File: src/rtl/activation_lut_writer_pkg.sv
// Shared constants and types for the loadable activation table and its
// readers: entry width, address width, table depth and the loader FSM states.
package activation_lut_writer_pkg;

  localparam int DATA_W = 8;
  localparam int ADDR_W = 4;
  localparam int DEPTH  = 1 << ADDR_W;

  localparam logic [ADDR_W-1:0] LAST_ADDR = ADDR_W'(DEPTH - 1);

  typedef logic signed [DATA_W-1:0] entry_t;

  typedef enum logic [1:0] {
    IDLE = 2'd0,
    LOAD = 2'd1,
    DONE = 2'd2
  } state_e;

endpackage

File: src/rtl/activation_lut_writer_if.sv
// Valid/ready stream that carries table entries from the parameter-load path
// into the loader.
interface activation_lut_writer_if;
  import activation_lut_writer_pkg::*;

  logic   wr_valid;
  entry_t wr_data;
  logic   wr_ready;

  modport master (output wr_valid, output wr_data, input wr_ready);
  modport slave  (input wr_valid, input wr_data, output wr_ready);
endinterface

File: src/rtl/activation_lut_regfile.sv
// DEPTH x DATA_W register file: one synchronous write port and two
// combinational read ports, cleared by reset.
module activation_lut_regfile
  import activation_lut_writer_pkg::*;
(
  input  logic              clk,
  input  logic              rst,
  input  logic              wr_en,
  input  logic [ADDR_W-1:0] wr_addr,
  input  entry_t            wr_data,
  input  logic [ADDR_W-1:0] rd_addr_a,
  output entry_t            rd_data_a,
  input  logic [ADDR_W-1:0] rd_addr_b,
  output entry_t            rd_data_b
);

  entry_t mem [DEPTH];

  // NOTE: the table is flops, not a RAM macro, so it can be cleared in reset;
  // an aborted load must never leave stale entries readable.
  always_ff @(posedge clk) begin
    if (!rst) begin
      for (int i = 0; i < DEPTH; i++) mem[i] <= '0;
    end else if (wr_en) begin
      mem[wr_addr] <= wr_data;
    end
  end

  assign rd_data_a = mem[rd_addr_a];
  assign rd_data_b = mem[rd_addr_b];

endmodule

File: src/rtl/activation_lut_writer.sv
// Loads 16 signed breakpoints over valid/ready into a register file and serves
// the base / next (clamped) pair for the activation interpolator.
module activation_lut_writer
  import activation_lut_writer_pkg::*;
(
  input  logic                    clk,
  input  logic                    rst,
  input  logic                    load_start,
  activation_lut_writer_if.slave  wr,
  output logic                    busy,
  output logic                    load_done,
  output logic                    table_valid,
  input  logic [ADDR_W-1:0]       address,
  output entry_t                  base,
  output entry_t                  next__data
);

  state_e            state, state_next;
  logic [ADDR_W-1:0] wr_cnt, wr_cnt_next;
  logic              valid_q, valid_next;
  logic              accept;
  logic [ADDR_W-1:0] next_addr;
  entry_t            rd_base, rd_next;

  // NOTE: every output of this block gets a default first, so no path through
  // the case statement can leave a signal unassigned and infer a latch.
  always_comb begin
    state_next  = state;
    wr_cnt_next = wr_cnt;
    valid_next  = valid_q;
    wr.wr_ready = 1'b0;
    busy        = 1'b0;
    load_done   = 1'b0;
    accept      = 1'b0;
    unique case (state)
      IDLE: begin
        if (load_start) begin
          state_next  = LOAD;
          wr_cnt_next = '0;
          valid_next  = 1'b0;
        end
      end
      LOAD: begin
        wr.wr_ready = 1'b1;
        busy        = 1'b1;
        if (wr.wr_valid) begin
          accept      = 1'b1;
          wr_cnt_next = wr_cnt + 1'b1;
          // table_valid rises together with load_done, one cycle after the last accept
          if (wr_cnt == LAST_ADDR) begin
            state_next = DONE;
            valid_next = 1'b1;
          end
        end
      end
      DONE: begin
        busy       = 1'b1;
        load_done  = 1'b1;
        state_next = IDLE;
      end
      default: state_next = IDLE;
    endcase
  end

  // NOTE: non-blocking assignments here so every register samples the values
  // computed in the same cycle, regardless of statement order.
  always_ff @(posedge clk) begin
    if (!rst) begin
      state   <= IDLE;
      wr_cnt  <= '0;
      valid_q <= 1'b0;
    end else begin
      state   <= state_next;
      wr_cnt  <= wr_cnt_next;
      valid_q <= valid_next;
    end
  end

  assign table_valid = valid_q;

  // Clamp at the top entry instead of wrapping to entry 0.
  assign next_addr = (address == LAST_ADDR) ? address : address + 1'b1;

  activation_lut_regfile u_regfile (
    .clk       (clk),
    .rst       (rst),
    .wr_en     (accept),
    .wr_addr   (wr_cnt),
    .wr_data   (wr.wr_data),
    .rd_addr_a (address),
    .rd_data_a (rd_base),
    .rd_addr_b (next_addr),
    .rd_data_b (rd_next)
  );

  assign base       = valid_q ? rd_base : '0;
  assign next__data = valid_q ? rd_next : '0;

endmodule
File: src/flat_wrapper.sv
// flat-port wrapper written by rule: the top's interface ports become plain ports
module activation_lut_writer_flat import activation_lut_writer_pkg::*;
  (clk, rst, load_start, busy, load_done, table_valid, address, base, next__data, wr_wr_valid, wr_wr_data, wr_wr_ready);
  activation_lut_writer_if wr_i ();
  input  logic clk;
  input  logic rst;
  input  logic load_start;
  output logic busy;
  output logic load_done;
  output logic table_valid;
  input  logic [ADDR_W-1:0] address;
  output entry_t base;
  output entry_t next__data;
  input wire logic [$bits(wr_i.wr_valid)-1:0] wr_wr_valid;
  input wire logic [$bits(wr_i.wr_data)-1:0] wr_wr_data;
  output wire logic [$bits(wr_i.wr_ready)-1:0] wr_wr_ready;
  assign wr_i.wr_valid = wr_wr_valid;
  assign wr_i.wr_data = wr_wr_data;
  assign wr_wr_ready = wr_i.wr_ready;
  activation_lut_writer u_core (.clk(clk), .rst(rst), .load_start(load_start), .wr(wr_i), .busy(busy), .load_done(load_done), .table_valid(table_valid), .address(address), .base(base), .next__data(next__data));
endmodule
File: config.mk
export PLATFORM = ihp-sg13g2
export DESIGN_NAME = activation_lut_writer_flat
export DESIGN_NICKNAME = d
export VERILOG_FILES = /design/src/rtl/activation_lut_writer_pkg.sv /design/src/rtl/activation_lut_writer_if.sv /design/src/rtl/activation_lut_regfile.sv /design/src/rtl/activation_lut_writer.sv /design/src/flat_wrapper.sv
export SDC_FILE = /design/constraint.sdc
export NUM_CORES = 1
export LEC_CHECK = 0
export ABC_AREA = 1
export BUFFER_PORTS_ARGS = -buffer_cell sg13g2_buf_2
export CAP_MARGIN = 40
export CORE_MARGIN = 24
export CORE_UTILIZATION = 62
export DETAILED_ROUTE_END_ITERATION = 7
export PLACE_DENSITY_LB_ADDON = 0.15
export SYNTH_ARGS = -nofsm -noshare
export SYNTH_HDL_FRONTEND = slang
export SYNTH_SLANG_ARGS = --single-unit
File: constraint.sdc
create_clock -name clk -period 1.2 [get_ports clk]
set_input_delay 0.12 -clock clk [delete_from_list [all_inputs] [get_ports clk]]
set_output_delay 0.12 -clock clk [all_outputs]
set_load 0.01 [all_outputs]
==> flow_metrics.env <==
export IMPL_grt_overflow_total=0
export IMPL_num_antenna_cells=0
export IMPL_rr_endpoint="u_core.u_regfile.mem[5][7]$_SDFFCE_PN0P_"
export IMPL_rsz0062_at_grt="yes"
export IMPL_clkTransAtPathRegs_ps=20
export IMPL_cts_buffers_inserted=49
export IMPL_arrival_ps=1330
export IMPL_dieWidth_um=201
export IMPL_firstDrtPassIters=5
export IMPL_startpoint_type="input pin"
export IMPL_nets=1428
export IMPL_post_synth_num_cell_types=26
export IMPL_drv_fanout=1
export IMPL_multiInputGateArea_um2=7140
export IMPL_area_delta_synth_final_pct=37.2
export IMPL_core_area_um2=22400
export IMPL_crit_start="address[1]"
export IMPL_yosysWarnings=1
export IMPL_maxSlewHeadroom=0.863
export IMPL_final_layout_size_suffix_gt1_frac=0.277
export IMPL_r2r_cells=12
export IMPL_cts_max_level=5
export IMPL_synth_seq_cells=135
export IMPL_power_density_nw_per_um2=656
export IMPL_power_leakage_nw=355
export IMPL_top_level_ports=36
export IMPL_grt_pass1_wl_um=59500
export IMPL_period_share=1.21
export IMPL_cts_sinks=135
export IMPL_violations="max-fanout violations, negative setup slack"
export IMPL_synth_area_per_cell_um2=13.6
export IMPL_drc=0
export IMPL_cts_tree="done"
export IMPL_clock_path_buffers=3
export IMPL_wl_um=43100
export IMPL_netlist_area_um2=14400
export IMPL_global_route_usage_total=0.133
export IMPL_reg2reg_slack_ps=-130
export IMPL_dp_hpwl_um=28600
export IMPL_worst_path_max_delay_cell="nand2_2"
export IMPL_cp_common_cell="nand3_1"
export IMPL_root_buffer="buf_8"
export IMPL_worst_slack_ps=-252
export IMPL_routedWlPerCell_um=30.4
export IMPL_slowest_delay_ps=120
export IMPL_grt_pass1_vias=8456
export IMPL_cp_end_kind="output pin"
export IMPL_power_w=0.0130
export IMPL_synth_seq_area_share=0.458
export IMPL_finClkSkew_ps=7.15
export IMPL_gp_congestion=0.546
export IMPL_detail_route_antenna_nets=0
export IMPL_cp_depth=13
export IMPL_antenna_found_initial=0
export IMPL_max_freq_ghz=0.689
export IMPL_hold_path_class="input pin to register"
export IMPL_cp_top_family="simple AND/OR/NAND/NOR gates"
export IMPL_numPortBuffers=35
export IMPL_vias=9323
export IMPL_endpoint="next__data[2]"
export IMPL_die_height_um=201
export IMPL_cap_viol_max_count=0
export IMPL_status="finished with violations"
export IMPL_filler_cell_count=672
export IMPL_setup_violations=131
export IMPL_path_cells="buf_16 > nand2_2 > nor2b_2 > nand2_2 > buf_8 > buf_2 > buf_1 > nand3_1 > nand3_1 > nand3_1 > nand3_1 > a21oi_2 > buf_2"
export IMPL_dieArea_um2=40200
export IMPL_rr_startpoint="u_core.state[0]$_SDFFE_PN0P_"
export IMPL_irDropWorstVdd_mv=11.1
export IMPL_final_hold_viol_count=0
export IMPL_cp_max_fo=8
export IMPL_cp_num_buf_inv=5
export IMPL_synthesis_instances=1060
export IMPL_area_sequential_um2=6660
export IMPL_worst_setup_path_type="input pin to output pin"
export IMPL_rows=39
export IMPL_critPathRequiredTime_ps=1080
export IMPL_viasPerCell=6.58
export IMPL_period_needed_ps=1450
export IMPL_taps=0
export IMPL_start_util=0.643
export IMPL_tightest_slew_ps=344
export IMPL_grt_max_degree=17
export IMPL_worstSkewPairLatency_ps=380
export IMPL_drv_slew=0
export IMPL_initialDrtViolationCount=1042
export IMPL_fin_cells=1417
export IMPL_dp_cells=1319
flip-flops by register name (all words and copies together) (netlist names):
name / flops
u_core.wr_cnt: 4
u_core.state: 2
u_core.u_regfile.mem: 128
u_core.table_valid: 1
per-layer routing:
| layer | part of all wire | vias to the layer above | wire length (um) | track usage |
|---|---|---|---|---|
| Metal1 | - | 4252 | - | - |
| Metal2 | 0.45 | 4233 | 19300 | 0.317 |
| Metal5 | 0.0057 | - | 244 | 0 |
| Metal4 | 0.12 | 32 | 4980 | 0.0107 |
| Metal3 | 0.43 | 806 | 18500 | 0.215 |
how the worst min path moves through the flow:
| stage | to | depth (start not counted) | from |
|---|---|---|---|
| 5_1_grt | u_core.u_regfile.mem[14][7]$_SDFFCE_PN0P_ | 3 | wr_wr_data[7] |
| 3_3_place_gp | u_core.u_regfile.mem[9][2]$_SDFFCE_PN0P_ | 2 | u_core.u_regfile.mem[9][2]$_SDFFCE_PN0P_ |
| 3_5_place_dp | u_core.u_regfile.mem[1][7]$_SDFFCE_PN0P_ | 2 | u_core.u_regfile.mem[1][7]$_SDFFCE_PN0P_ |
| 4_1_cts | u_core.state[0]$_SDFFE_PN0P_ | 4 | wr_wr_valid |
| 2_1_floorplan | u_core.wr_cnt[0]$_SDFFE_PN0P_ | 2 | rst |
| 6_report | u_core.u_regfile.mem[14][7]$_SDFFCE_PN0P_ | 3 | wr_wr_data[7] |
synthesized netlist by cell type:
library cell | n | share of area
nor3_2 | 1 | 0.0011
nor2b_1 | 7 | 0.0044
nand4_1 | 1 | 0.00075
buf_4 | 2 | 0.0020
o21ai_1 | 165 | 0.10
buf_2 | 10 | 0.0063
nor2b_2 | 7 | 0.0062
inv_2 | 10 | 0.0050
nand3b_1 | 25 | 0.022
nand2b_1 | 41 | 0.026
a22oi_1 | 10 | 0.0075
buf_1 | 51 | 0.026
nand2_2 | 3 | 0.0023
dfrbpq_1 | 135 | 0.46
nor2_2 | 12 | 0.0091
inv_1 | 94 | 0.035
a221oi_1 | 1 | 0.0010
nor3_1 | 2 | 0.0013
nand2_1 | 184 | 0.093
nand3_1 | 197 | 0.12
nor4_1 | 1 | 0.00075
tiehi | 1 | 0.00050
buf_8 | 4 | 0.0065
a21oi_1 | 75 | 0.047
a21o_1 | 1 | 0.00088
nor2_1 | 20 | 0.010
power breakdown:
group	switching (W)	internal (W)
sequential	0.0000208	0.00614
clock	0.00171	0.00397
combinational	0.000695	0.000447
total	0.00243	0.0106
kinds of logic after synthesis:
logic type / Yosys count / share of synthesized area
AND/OR/NAND/NOR: 501 / 0.300
other: 1 / 0.000503
AO/OA/AOI/OAI: 252 / 0.160
flip-flops: 135 / 0.458
buffers and inverters: 171 / 0.0810
area by class of cell:
class | instances | area share
repair buffers | 234 | 0.141
tie cells | 135 | 0.0495
multi-input cells | 753 | 0.361
clock buffers | 49 | 0.0760
inverters | 104 | 0.0347
flip-flops and latches | 135 | 0.337
clock inverters | 7 | 0.00192
per-stage QoR:
stage | setup slack (ps) | TNS (ps) | hold slack, ps | instance area [um^2] | utilization
after floorplan | 73.3 | 0 | 207 | 15400 | -
after global routing | -302 | -18210 | 16.9 | 19800 | 0.883
after detailed placement | -229 | -2980 | 285 | 16700 | 0.747
final | -252 | -9250 | 40.0 | 19800 | 0.883
after global placement | -207 | -2480 | 278 | 16700 | 0.747
after CTS | -180 | -2100 | 10.1 | 18900 | 0.843
cell usage in the layout, fill, tap and decap left out, drive strengths merged:
| master | instances |
|---|---|
| buf | 276 |
| nand3 | 197 |
| nand2 | 187 |
| o21ai | 165 |
| tiehi | 135 |
| dfrbpq | 135 |
| inv | 111 |
| a21oi | 75 |
| nand2b | 41 |
| nor2 | 32 |
| nand3b | 25 |
| nor2b | 14 |
| a22oi | 10 |
| dlygate4sd3 | 7 |
| nor3 | 3 |
| a221oi | 1 |
| nand4 | 1 |
| nor4 | 1 |
| a21o | 1 |
worst register-to-register path: stages (launching register included):
cell and delay (ps):
dfrbpq_2 200, inv_4 30, nor2_2 70, inv_2 50
nor3_2 160, buf_2 120, nand3_1 70, buf_4 110
buf_2 80, nor2b_2 90, nor2_2 130, nand2_1 60
o21ai_1 40
timing repair:
action                                  4_1_cts  5_1_grt
resized for setup                            89      164
pin swaps                                    58       60
hold buffers                                  5        2
endpoints found under the hold margin         6        3
setup buffers                                19       17
endpoints found under the setup margin       58      143
Power figures use the tool's default switching activity.
